<file path="config.mk">
export PLATFORM = asap7
export DESIGN_NAME = nand3_bist_ctrl
export DESIGN_NICKNAME = d
export VERILOG_FILES = /design/src/rtl/nand3_bist_ctrl.sv
export SDC_FILE = /design/constraint.sdc
export NUM_CORES = 1
export LEC_CHECK = 0
export BUFFER_PORTS_ARGS = -buffer_cell BUFx2_ASAP7_75t_R
export CORE_MARGIN = 3
export CORE_UTILIZATION = 31
export CORNER = WC
export CTS_BUF_LIST = BUFx8_ASAP7_75t_R
export DETAILED_ROUTE_END_ITERATION = 8
export SLEW_MARGIN = 20
export SYNTH_ARGS = -nofsm -noshare
export SYNTH_HDL_FRONTEND = slang
export SYNTH_SLANG_ARGS = --single-unit
</file>
<file path="constraint.sdc">
# times in ps, capacitances in fF
create_clock -name clk -period 930 [get_ports clk]
set_clock_uncertainty 15 [all_clocks]
set_input_delay 0 -clock clk [delete_from_list [all_inputs] [get_ports clk]]
set_output_delay 0 -clock clk [all_outputs]
set_load 2 [all_outputs]
</file>
<file path="src/rtl/nand3_bist_ctrl.sv">
// Exhaustive self-test sequencer for one NAND3 cell: sweeps all eight
// input vectors, samples the cell output and tallies mismatches.
module nand3_bist_ctrl #(
   parameter int SETTLE_CYC = 2,
   parameter int PASSES     = 1,
   parameter int ERRW       = 4
) (
   input  logic            clk,
   input  logic            rst_n,
   input  logic            start,
   input  logic            abort,
   input  logic            dut_out,
   output logic [2:0]      dut_in,
   output logic            busy,
   output logic            done,
   output logic            pass,
   output logic [ERRW-1:0] err_cnt,
   output logic            fail_valid,
   output logic [2:0]      fail_vec
);

   typedef enum logic [1:0] {
      IDLE,
      SETTLE,
      SAMPLE,
      DONE
   } state_t;

   localparam logic [3:0] RELOAD    = 4'(SETTLE_CYC - 1);
   localparam logic [7:0] LAST_PASS = 8'(PASSES - 1);

   state_t     state;
   logic [3:0] cnt;
   logic [7:0] pcnt;
   logic       mismatch;

   assign mismatch = dut_out ^ ~&dut_in;
   assign busy     = (state == SETTLE) || (state == SAMPLE);
   assign pass     = done && (err_cnt == '0);

   always_ff @(posedge clk or negedge rst_n) begin
      if (!rst_n) begin
         state      <= IDLE;
         dut_in     <= 3'b000;
         done       <= 1'b0;
         err_cnt    <= '0;
         fail_valid <= 1'b0;
         fail_vec   <= 3'b000;
         cnt        <= 4'd0;
         pcnt       <= 8'd0;
      end else begin
         unique case (state)
            IDLE, DONE: begin
               // abort outranks start; a held start re-arms straight out of DONE
               if (start && !abort) begin
                  state      <= SETTLE;
                  dut_in     <= 3'b000;
                  err_cnt    <= '0;
                  fail_valid <= 1'b0;
                  fail_vec   <= 3'b000;
                  done       <= 1'b0;
                  pcnt       <= 8'd0;
                  cnt        <= RELOAD;
               end
            end
            SETTLE: begin
               if (abort) begin
                  state  <= IDLE;
                  dut_in <= 3'b000;
               end else if (cnt != 4'd0) begin
                  cnt <= cnt - 4'd1;
               end else begin
                  state <= SAMPLE;
               end
            end
            SAMPLE: begin
               if (abort) begin
                  state  <= IDLE;
                  dut_in <= 3'b000;
               end else begin
                  if (mismatch) begin
                     if (err_cnt != '1) err_cnt <= err_cnt + 1'b1;
                     if (!fail_valid) begin
                        fail_valid <= 1'b1;
                        fail_vec   <= dut_in;
                     end
                  end
                  if (dut_in != 3'b111) begin
                     dut_in <= dut_in + 3'd1;
                     cnt    <= RELOAD;
                     state  <= SETTLE;
                  end else if (pcnt != LAST_PASS) begin
                     pcnt   <= pcnt + 8'd1;
                     dut_in <= 3'b000;
                     cnt    <= RELOAD;
                     state  <= SETTLE;
                  end else begin
                     dut_in <= 3'b000;
                     done   <= 1'b1;
                     state  <= DONE;
                  end
               end
            end
            default: state <= IDLE;
         endcase
      end
   end

endmodule

</file>
* Word level (Yosys, flattened, before mapping) *
Index checks and enable logic that the tools add are counted.

word-level totals
  bits in registers = 26
  bits of input ports = 5
  output and inout bits = 14
  logic and storage cells = 92

operators by class
  add/sub/neg operators = 4
  equality and inequality tests = 18
  muxes and demuxes = 41
  bitwise gates (word level) = 1
  reductions and logical operators = 20

operators with widths
  operator             count
  $mux 4               10
  $mux 8               4
  $reduce_and 5->1     5
  $mux 3               7
  $ne 2x2->1 const B   8
  $pmux 8 s2           1
  $mux 2               6
  $pmux 4 s3           1
  $pmux 3 s3           1
  $add 8x1->8 const B  1
  $pmux 4 s2           1
  $reduce_bool 8->1    1
  $mux 1               6
  $ne 2x1->1 const B   3
  $ne 3x3->1 const B   2
  $pmux 2 s3           1
  $pmux 3 s2           1
  $add 4x1->4 const B  1
  $eq 2x2->1 const B   2
  $logic_not 4->1      1
  $ne 4x4->1 const B   1
  $pmux 1 s2           2
  $reduce_and 2->1     2
  $reduce_and 4->1     1
  other kinds (13)     15

* Longest topological paths before layout *
Gate-level depths: netlist of the first run.

  depth after elaboration = 6
  depth in mapped cells = 8
  depth with buffers taken out = 5

* Least setup slack after synthesis of the first run *
OpenSTA, ideal clock, no wires.

  path type = reg2reg
  start = register dut_in[0]
  end = register err_cnt[2]
  setup time = 10.6 ps
  data arrival time = 432.4 ps
  required time = 904.4 ps
  path slack = 472.0 ps
  stages on the path, launching flop included = 7
  path buffers = 1
  clock period less this slack = 458.0 ps
  path through = DFFASRHQNx1 OR3x1 XNOR2x1 AO32x1 OR5x1 OA211x2 BUFx6f

on the way
  word-level cells in the longest chain between the ends = 5

ends and longest elaborated chain
  what                        line  text
  from (decl)                 13    output logic [2:0] dut_in,
  from (signal assigned)      89    dut_in <= dut_in + 3'd1;
  $reduce_and 3->1            37    assign mismatch = dut_out ^ ~&dut_in;
  $logic_not 1->1             37
  $xor 1x1->1                 37
  $ne 2x2->1 (no line)        --
  $reduce_and 5->1 (no line)  --
  to (signal assigned)        82    if (err_cnt != '1) err_cnt <= err_cnt + 1'b1;
  to (decl)                   17    output logic [ERRW-1:0] err_cnt,

No other way between the ends.
A chain may end at the register's enable or synchronous reset.

* Worst setup path after layout of the first run *
  start = register state[1]
  end = register pcnt[7]

on the way
  word-level cells in the longest chain between the ends = 4
  elaborated cells on any way between the ends = 11
  classes of those cells = eq/ne (6); mux (1); reduce/logical (4)

ends and longest elaborated chain
  what                                                              line  text
  from (decl)                                                       32    state_t state;
  from (signal assigned)                                            43    state <= IDLE;
  from (signal assigned)                                            56    state <= SETTLE;
  from (signal assigned)                                            68    state <= IDLE;
  $eq 2x2->1 / $logic_not 2->1 (equally long branches)              52    unique case (state)
  $reduce_or 2->1                                                   52
  $ne 2x2->1 (no line) / $reduce_bool 2->1 (equally long branches)  --
  $reduce_and 5->1 (no line)                                        --
  to (signal assigned)                                              93    pcnt <= pcnt + 8'd1;
  to (decl)                                                         34    logic [7:0] pcnt;

Several ways; a longest one is shown, not always the timed one.

==> impl_metrics.py, run 1 <==
metrics = {
    "logic_synthesis": {
        "synth-simple-area-share": 0.225,
        "synth_area_leader_cell": "DFFASRHQNx1",
        "yosysSeqAreaShare": 0.430,
        "synth_compound_area_frac": 0.254,
        "synth_area_leaders": "DFFASRHQNx1 43%, AO21x1 7.6%, OAI21x1 5.1%",
        "synth_area_per_cell_um2": 0.136,
        "synth-xor-area-share": 0.0146,
        "synth_comb_area_leader": "compound AO/OA/AOI/OAI gates",
        "synth_area_um2": 22.9,
        "synth_cell_types": 29,
        "synth_fa_ha_area_frac": 0,
        "synth_top_area_share": 0.430,
        "synth_warnings": 1,
        "ys_seq_elements": 26,
        "syn_inst": 168,
    },
    "sta": {
        "setup_viol": 0,
        "maxSlewHeadroom": 0.448,
        "worst_slack_ps": 432,
        "drv_slew": 0,
        "fmax_mhz": 2010,
        "finalCriticalPeriod_ps": 498,
        "fin_hold_ws_ps": 3.53,
        "hold_viol_final": 0,
        "finalSetupTns_ps": 0,
        "final.period_utilization": 0.536,
        "rsz0062_at_grt": "no",
        "worstMarginPinSlew_ps": 177,
    },
    "routing": {
        "drc_errors": 0,
        "vias": 1718,
        "drt_iter0_drc": 41,
        "firstDrtPassIters": 4,
        "ant_nets": 0,
        "via_per_inst": 6.34,
        "finalWirelength_um": 473,
        "wl_per_cell_um": 1.75,
    },
    "placed_design": {
        "gp_congestion": 0.531,
        "place_ws_ps": 438,
        "dp_hpwl_um": 361,
        "io_buffers": 18,
        "placed_cell_area_um2": 26.3,
    },
    "power_and_ir_drop": {
        "leakage_uw": 0.273,
        "swShare": 0.395,
        "p_per_area_mw_per_mm2": 2750,
        "internal_power_uw": 45.4,
        "power.share.sequential": 0.355,
        "pwr-share-comb": 0.387,
        "switching_power_uw": 29.8,
        "ir_drop_mv": 0.781,
        "clock_power_share": 0.258,
        "power_uw": 75.4,
    },
    "worst_hold_path": {
        "hp-class": "in2reg",
        "worstHoldStart": "abort",
        "holdPathStages": 4,
        "hold_end": "dut_in[1]$_DFFE_PN0P_",
    },
    "outcome": {
        "status": "complete, no violations",
    },
    "floorplan": {
        "num_io_pins": 19,
        "die_x_um": 14.6,
        "rows": 30,
        "die_area_um2": 213,
        "initial_core_util": 0.332,
        "core_area_um2": 69.1,
        "dieHeight_um": 14.6,
    },
    "layout": {
        "final_area_um2": 27.4,
        "drive_gt1_frac": 0.232,
        "fin_nets": 217,
        "layout_common_cells": "26 x DFFASRHQNx1, 26 x TIEHIx1, 23 x BUFx2",
        "insertedDiodeCount": 0,
        "syn_to_final_growth_pct": 19.5,
    },
    "setup_path": {
        "reg2regPathDepth": 5,
        "cp.required_ps": 953,
        "critical_path.top_delay_family": "simple AND/OR/NAND/NOR gates",
        "path_buf_inv": 1,
        "worst_path_max_delay_cell": "DFFASRHQNx1",
        "critPathLaunchType": "register",
        "cp_max_fo": 15,
        "arrival_ps": 521,
        "r2r-start": "state[1]$_DFFE_PN0P_",
        "critPathMaxStageDelay_ps": 133,
        "cp_cell_sequence": "INVx1, AND2x2, AO22x1, OR3x1, AND3x1",
        "r2r_slack_ps": 432,
        "worstSetupEndpointType": "register",
        "crit_type": "reg2reg",
        "worstReg2RegEnd": "pcnt[7]$_DFFE_PN0P_",
    },
    "global_routing": {
        "grt_max_degree": 27,
        "gr-total-overflow": 0,
        "track_usage": 0.0269,
        "grt_pass1_vias": 1488,
        "grt_pass1_wl_um": 747,
    },
    "clock_network": {
        "clock_latency_ps": 66,
        "clock_sinks": 26,
        "cts_setup_buffers": 0,
        "cts-resized-gates": 0,
        "tritoncts": "built",
        "ctsRootBufferMaster": "BUFx8",
        "htreeDepth": 1,
        "clock_path_buffers": 2,
        "cts_made_buffers": 3,
        "clk_pin_slew_ps": 27,
    },
    "job": {
        "drv_cap": 0,
    },
}
power by group through the flow:
stage,Combinational (uW),Clock [uW],Sequential [uW]
2_1_floorplan,23.9,0,26.2
3_3_place_gp,29.2,0,27.1
3_5_place_dp,29.2,0,27.2
4_1_cts,29.6,19.8,26.8
5_1_grt,31.1,20.7,27.2
6_report,29.2,19.5,26.8
repair_timing:
item,in CTS,in global routing
hold buffers,5,0
endpoints found under the setup margin,0,0
hold endpoints to repair,30,0
cells in the mapped netlist:
library cell / number
AND3x1: 4
OR5x1: 1
AOI21x1: 4
OA21x2: 6
AND5x1: 5
AO32x1: 1
XNOR2x1: 1
BUFx3: 2
AND2x2: 5
BUFx6f: 1
BUFx2: 6
OA211x2: 6
AO221x1: 1
AO21x1: 20
NAND2x1: 8
AOI22x1: 1
INVx1: 22
OR3x1: 11
AO22x1: 1
OR2x2: 3
AO211x2: 1
TIEHIx1: 1
XOR2x2: 1
AOI211x1: 2
AND4x1: 9
OR4x1: 2
DFFASRHQNx1: 26
OAI21x1: 10
NOR2x1: 7
cells by family (layout without fill, tap and decap cells):
kind of cell | Yosys count | after routing
AOI/OAI and AO/OA | 53 | 53
buffers and inverters | 31 | 49
other | 1 | 26
xor gates and xnor gates | 2 | 2
and+or+nand+nor | 55 | 55
DFF | 26 | 26
cell type report:
class	count	area, um^2
fillers	362	41.7
multi-input cells	110	11.3
flip-flops and latches	26	9.86
well taps	60	1.75
repair buffers	23	1.68
tie cells	26	1.14
inverters	22	0.962
clock buffers	4	0.700
routing by layer:
layer | part of all wire | routed length, um | GRT usage | up-vias
M1 | - | - | - | 653
M2 | 0.43 | 205 | 0.0652 | 955
M3 | 0.43 | 205 | 0.0464 | 98
M4 | 0.097 | 46 | 0.00889 | 12
M5 | 0.034 | 16 | 0.0109 | 0
M6 | 0 | 0 | 0 | 0
M7 | 0 | 0 | 0 | -
worst register-to-register path, stage by stage (launching register included):
cell         delay [ps]
DFFASRHQNx1         133
INVx1                54
AND2x2               73
AO22x1              109
OR3x1                50
AND3x1               37
worst max-delay path by stage:
stage / startpoint / endpoint / slack (ps) / cells after the start
4_1_cts: state[1]$_DFFE_PN0P_ / pcnt[7]$_DFFE_PN0P_ / 438 / 5
5_1_grt: state[1]$_DFFE_PN0P_ / pcnt[7]$_DFFE_PN0P_ / 420 / 5
3_3_place_gp: state[1]$_DFFE_PN0P_ / pcnt[7]$_DFFE_PN0P_ / 446 / 5
2_1_floorplan: dut_in[0]$_DFFE_PN0P_ / err_cnt[2]$_DFFE_PN0P_ / 472 / 6
3_5_place_dp: state[1]$_DFFE_PN0P_ / pcnt[7]$_DFFE_PN0P_ / 438 / 5
6_report: state[1]$_DFFE_PN0P_ / pcnt[7]$_DFFE_PN0P_ / 432 / 5
flip-flops by register name, indices dropped and copies added, names as in the netlist:
signal      flops
cnt             4
fail_vec        3
fail_valid      1
dut_in          3
pcnt            8
err_cnt         4
done            1
state           2
stage by stage:
step | util | instances
global route | 0.396 | 271
global placement | 0.381 | 262
detailed placement | 0.381 | 262
CTS | 0.396 | 271
finish | 0.396 | 271
floorplan | - | 193
No activity file was read; power rests on OpenSTA's default activity.
==> run 2, diff against run 1 <==
--- a/config.mk
+++ b/config.mk
@@ -5,6 +5,7 @@
 export SDC_FILE = /design/constraint.sdc
 export NUM_CORES = 1
 export LEC_CHECK = 0
+export ABC_AREA = 1
 export BUFFER_PORTS_ARGS = -buffer_cell BUFx2_ASAP7_75t_R
 export CORE_MARGIN = 3
 export CORE_UTILIZATION = 31
==> constraint.sdc (replaced) <==
# times in ps, capacitances in fF
create_clock -name clk -period 490 [get_ports clk]
set_clock_uncertainty 15 [all_clocks]
set_input_delay 0 -clock clk [delete_from_list [all_inputs] [get_ports clk]]
set_output_delay 0 -clock clk [all_outputs]
set_load 2 [all_outputs]
==> run 2 against run 1 <==
Count of clock-buffer cells in the layout unchanged. Synthesized area rose by 15%. Synthesized cell count increased by 21%. Die area grew 8.7%. Sequential cell count unchanged. Worst hold slack gained 12 ps.
==> impl_metrics.py, run 2 <==
metrics = {
    "setup_path": {
        "critPathLaunchType": "register",
        "critical_path.top_delay_family": "simple AND/OR/NAND/NOR gates",
        "worst_path_max_delay_cell": "DFFASRHQNx1",
        "r2r-start": "state[0]$_DFFE_PN0P_",
        "critical_path_depth": 7,
        "worstSetupStartpoint": "state[0]$_DFFE_PN0P_",
        "arrival_ps": 477,
        "worstReg2RegEnd": "fail_vec[2]$_DFFE_PN0P_",
        "cp_max_fo": 9,
        "cp-endpoint": "fail_vec[2]$_DFFE_PN0P_",
        "r2r_slack_ps": 35,
        "cp.required_ps": 512,
        "cp_cell_sequence": "INVx2, NOR2x2, NAND2x2, OAI21x1, OAI21x1, OR2x2, OAI21x1",
        "worstSetupEndpointType": "register",
        "reg2regPathDepth": 7,
        "path_common_cell": "OAI21x1",
        "crit_type": "reg2reg",
        "path_buf_inv": 1,
        "critPathMaxStageDelay_ps": 111,
    },
    "routing": {
        "wl_per_cell_um": 1.48,
        "vias": 1799,
        "firstDrtPassIters": 2,
        "ant_nets": 0,
        "finalWirelength_um": 482,
        "drc_errors": 0,
        "via_per_inst": 5.52,
        "drt_iter0_drc": 39,
    },
    "logic_synthesis": {
        "yosysSeqAreaShare": 0.374,
        "synth_fa_ha_area_frac": 0,
        "synth-xor-area-share": 0.0183,
        "synth-simple-area-share": 0.305,
        "syn_inst": 203,
        "synth_area_leader_cell": "DFFASRHQNx1",
        "yosysMostFrequentCell": "OAI21x1",
        "synth-main-ff-cell": "DFFASRHQNx1",
        "synth_cell_types": 24,
        "yosys-top-cells-count": "37 x OAI21x1, 33 x NAND2x1, 28 x INVx1",
        "synth_warnings": 1,
        "synth_compound_area_frac": 0.241,
        "synth_area_leaders": "DFFASRHQNx1 37%, OAI21x1 16%, NAND2x1 11%",
        "ys_seq_elements": 26,
        "synth_comb_area_leader": "simple AND/OR/NAND/NOR gates",
        "synthArstFlopShare": 1.00,
        "synth_top_area_share": 0.374,
        "synth_area_per_cell_um2": 0.130,
        "synth_area_um2": 26.4,
    },
    "clock_network": {
        "htreeDepth": 1,
        "cts_made_buffers": 3,
        "clock_path_buffers": 2,
        "clock_sinks": 26,
        "tritoncts": "built",
        "clock_latency_ps": 66,
        "ctsRootBufferMaster": "BUFx8",
        "clk_pin_slew_ps": 27,
    },
    "power_and_ir_drop": {
        "pwr-share-comb": 0.556,
        "p_per_area_mw_per_mm2": 6970,
        "internal_power_uw": 118,
        "ir_drop_mv": 1.91,
        "clock_power_share": 0.168,
        "power.share.sequential": 0.275,
        "leakage_uw": 0.321,
        "swShare": 0.468,
        "switching_power_uw": 105,
    },
    "sta": {
        "maxSlewHeadroom": 0.425,
        "fmax_mhz": 2200,
        "finalCriticalPeriod_ps": 455,
        "hold_viol_final": 0,
        "worst_slack_ps": 34.7,
        "rsz0062_at_grt": "no",
        "drv_slew": 0,
        "final.period_utilization": 0.929,
        "setup_viol": 0,
        "finalSetupTns_ps": 0,
        "worstMarginPinSlew_ps": 184,
    },
    "job": {
        "drv_cap": 0,
    },
    "layout": {
        "syn_to_final_growth_pct": 21.5,
        "largest_reg_flops": 8,
        "fin_nets": 266,
        "final_cells": 326,
        "reg_top3": "pcnt: 8 flops, cnt: 4 flops, err_cnt: 4 flops",
        "nFillCells": 427,
        "layout_commonest_cell": "OAI21x1",
        "layout_common_cells": "37 x OAI21x1, 33 x NAND2x1, 30 x BUFx2",
        "drive_gt1_frac": 0.223,
        "insertedDiodeCount": 0,
        "regMostFlops": "pcnt",
    },
    "floorplan": {
        "die_x_um": 15.2,
        "initial_core_util": 0.322,
        "dieHeight_um": 15.2,
        "num_io_pins": 19,
        "die_area_um2": 232,
        "core_area_um2": 81.8,
        "rows": 33,
    },
    "global_routing": {
        "gr-total-overflow": 0,
        "grt_pass1_vias": 1688,
        "grt_pass1_wl_um": 815,
        "track_usage": 0.0266,
        "grt_max_degree": 27,
    },
    "worst_hold_path": {
        "hp-class": "in2async",
    },
    "placed_design": {
        "io_buffers": 18,
        "placed_cells": 312,
        "gp_congestion": 0.520,
        "dp_hpwl_um": 387,
        "place_ws_ps": 35.9,
    },
    "outcome": {
        "status": "complete, no violations",
    },
}
run 2: cell count changes in the layout (fill, tap and decap cells not counted), moves of 7 or more:
cell     delta
BUFx2       +7
AO21x1     -10
OAI21x1    +27
OR3x1       -8
NAND2x1    +25
AND4x1      -7
NOR2x1     +12
run 2: cell families after synthesis:
group,Yosys count
simple gates,84
compound gates,57
buf+inv,32
flops,26
other cells,1
xor+xnor,3
run 2: final cells by class:
type                    count  area (um^2)  share of cell area
clock buffers               4        0.700              0.0218
inverters                  30         1.34              0.0419
multi-input cells         144         14.9               0.465
flip-flops and latches     26         9.86               0.308
well taps                  66         1.92              0.0601
tie cells                  26         1.14              0.0355
repair buffers             30         2.19              0.0683
run 2: through the flow:
| stage | utilization | instance area, um^2 | total power (uW) | hold WS, ps |
|---|---|---|---|---|
| floorplan | - | 27.5 | 166 | -43.2 |
| global placement | 0.374 | 30.6 | 187 | 23.5 |
| detailed placement | 0.374 | 30.6 | 188 | 25.7 |
| CTS | 0.392 | 32.0 | 226 | 16.5 |
| global route | 0.392 | 32.0 | 235 | 19.7 |
| finish | 0.392 | 32.0 | 223 | 16.0 |
run 2: tightest hold or removal path, stage by stage:
cell   delay (ps)
BUFx2          19
BUFx2          22
BUFx2          22
BUFx2          85
run 2: what timing repair did:
item	4_1_cts	5_1_grt
setup buffers	0	0
hold buffers	10	0
gates resized for setup	0	0
hold endpoints to repair	31	0
run 2: worst min path at each step:
stage,start,to,slack (ps),cells past startpoint
5_1_grt,abort,dut_in[2]$_DFFE_PN0P_,20,6
3_3_place_gp,abort,dut_in[2]$_DFFE_PN0P_,24,3
6_report,rst_n,pcnt[5]$_DFFE_PN0P_,16,4
2_1_floorplan,rst_n,cnt[0]$_DFFE_PN0P_,-43,0
4_1_cts,abort,dut_in[2]$_DFFE_PN0P_,17,6
3_5_place_dp,abort,dut_in[2]$_DFFE_PN0P_,26,3
run 2: power groups by stage:
stage / logic, uW / clock network, uW / registers, uW
CTS: 126 / 38.5 / 61.5
global route: 133 / 39.9 / 62.4
global placement: 125 / 0 / 62.2
detailed placement: 125 / 0 / 62.3
finish: 124 / 37.6 / 61.5
floorplan: 105 / 0 / 60.9
run 2: routing by layer:
metal | track usage | vias to the layer above | wire [um]
M1 | - | 738 | -
M6 | 0 | 0 | 0
M3 | 0.0514 | 58 | 236
M7 | 0 | - | 0
M5 | 0.00571 | 0 | 9
M2 | 0.0602 | 991 | 202
M4 | 0.0118 | 12 | 33
==> run 3, diff against run 2 <==
--- a/config.mk
+++ b/config.mk
@@ -10,7 +10,6 @@
 export CORE_MARGIN = 3
 export CORE_UTILIZATION = 31
 export CORNER = WC
-export CTS_BUF_LIST = BUFx8_ASAP7_75t_R
 export DETAILED_ROUTE_END_ITERATION = 8
 export SLEW_MARGIN = 20
 export SYNTH_ARGS = -nofsm -noshare
==> run 3 against run 2 <==
Worst hold slack worse by 8.8 ps. Fmax decreased by 2.3%. Core utilization rose by 0.16 points. Critical endpoint is now err_cnt[3]$_DFFE_PN0P_.
==> impl_metrics.py, run 3 (synthesized netlist as in run 2, its figures left out) <==
metrics = {
    "outcome": {
        "status": "complete, no violations",
    },
    "sta": {
        "rsz0062_at_grt": "no",
        "hold_viol_final": 0,
        "fin_hold_ws_ps": 7.18,
        "final.period_utilization": 0.951,
        "worstMarginPinSlew_ps": 185,
        "finalCriticalPeriod_ps": 466,
        "finalSetupTns_ps": 0,
        "maxSlewHeadroom": 0.420,
        "drv_slew": 0,
        "fmax_mhz": 2150,
        "worst_slack_ps": 23.9,
        "setup_viol": 0,
    },
    "routing": {
        "finalWirelength_um": 486,
        "vias": 1825,
        "firstDrtPassIters": 2,
        "wl_per_cell_um": 1.46,
        "drc_errors": 0,
        "ant_nets": 0,
        "drt_iter0_drc": 25,
        "via_per_inst": 5.50,
    },
    "global_routing": {
        "grt_pass1_vias": 1720,
        "grt_pass1_wl_um": 825,
        "track_usage": 0.0268,
        "grt_max_degree": 27,
        "gr-total-overflow": 0,
    },
    "clock_network": {
        "clk_pin_slew_ps": 74,
        "clock_sinks": 26,
        "ctsRootBufferMaster": "BUFx2",
        "htreeDepth": 1,
        "cts_made_buffers": 3,
        "clock_path_buffers": 2,
        "tritoncts": "built",
        "clock_latency_ps": 78,
    },
    "layout": {
        "regMostFlops": "pcnt",
        "seq_area_um2": 9.86,
        "nFillCells": 418,
        "final_area_um2": 32.2,
        "layout_commonest_cell": "BUFx2",
        "insertedDiodeCount": 0,
        "reg_top3": "pcnt: 8 flops, cnt: 4 flops, err_cnt: 4 flops",
        "fin_nets": 272,
        "syn_to_final_growth_pct": 22.0,
        "largest_reg_flops": 8,
        "layout_common_cells": "39 x BUFx2, 37 x OAI21x1, 33 x NAND2x1",
        "drive_gt1_frac": 0.241,
        "multi_input_area_um2": 14.9,
    },
    "floorplan": {
        "initial_core_util": 0.322,
        "num_io_pins": 19,
        "dieHeight_um": 15.2,
        "die_area_um2": 232,
        "rows": 33,
        "core_area_um2": 81.8,
        "die_x_um": 15.2,
    },
    "setup_path": {
        "cp.required_ps": 530,
        "crit_type": "reg2reg",
        "critPathLaunchType": "register",
        "arrival_ps": 506,
        "cp_max_fo": 9,
        "worstSetupEndpointType": "register",
    },
    "placed_design": {
        "placed_cell_area_um2": 30.6,
        "gp_congestion": 0.520,
        "place_ws_ps": 35.9,
        "dp_hpwl_um": 387,
        "io_buffers": 18,
    },
    "job": {
        "drv_cap": 0,
    },
    "power_and_ir_drop": {
        "p_per_area_mw_per_mm2": 6620,
        "ir_drop_mv": 1.97,
        "leakage_uw": 0.322,
    },
    "worst_hold_path": {
        "hp-class": "in2reg",
    },
}
## run 3: changes by cell type in the layout (fill, tap and decap cells not counted), sizes merged
cell	before	now
BUF	34	40
## run 3: what timing repair did
action                                  4_1_cts  5_1_grt
gates resized for setup                       0        0
endpoints found under the hold margin        38        0
hold buffers                                 15        0
setup buffers                                 0        1
endpoints found under the setup margin        0        1
## run 3: power by group
part           internal (uW)  total, uW  leakage (uW)  switching [uW]
sequential              50.4       60.8        0.0502            10.4
combinational           47.1        126         0.266            78.8
clock                   10.4       26.2       0.00613            15.8
total                    108        213         0.322             105
## run 3: cell type report
class / instances / share of cell area
tie cells: 26 / 0.0354
inverters: 30 / 0.0417
flip-flops and latches: 26 / 0.306
clock buffers: 4 / 0.0122
multi-input cells: 144 / 0.463
repair buffers: 36 / 0.0816
well taps: 66 / 0.0598
## run 3: metal layers
metal  part of all wire  wire length (um)  global-route usage  vias up
M1                    -                 -                   -      750
M2                 0.43               209              0.0608     1006
M3                 0.48               232              0.0520       55
M4                0.068                33              0.0118       14
M5                0.019                 9             0.00519        0
M6                    0                 0                   0        0
M7                    0                 0                   0        -
## run 3: per-stage QoR
step | power, uW | utilization | cells
global route | 224 | 0.393 | 332
CTS | 215 | 0.392 | 331
global placement | 187 | 0.374 | 312
finish | 213 | 0.393 | 332
floorplan | 166 | - | 228
detailed placement | 188 | 0.374 | 312
## run 3: path summary, 6_finish.rpt
check | from | end | slack, ps | cells past startpoint
min in group asynchronous | rst_n | pcnt[2]$_DFFE_PN0P_ | 15 | 5
max in group asynchronous | rst_n | err_cnt[3]$_DFFE_PN0P_ | 395 | 5
hold / removal | abort | state[1]$_DFFE_PN0P_ | 7 | 6
setup reg to reg | state[0]$_DFFE_PN0P_ | err_cnt[3]$_DFFE_PN0P_ | 24 | 10
hold reg to reg | fail_valid$_DFFE_PN0P_ | fail_valid$_DFFE_PN0P_ | 69 | 1
setup / recovery | state[0]$_DFFE_PN0P_ | err_cnt[3]$_DFFE_PN0P_ | 24 | 10
## run 3: critical path, stage by stage (launching register included)
cell and delay (ps):
DFFASRHQNx1 124, INVx2 34, NOR2x2 46, INVx2 51, AOI21x1 30, OAI21x1 16, BUFx2 35, NAND3x1 13
BUFx2 32, AOI21x1 16, BUFx2 30
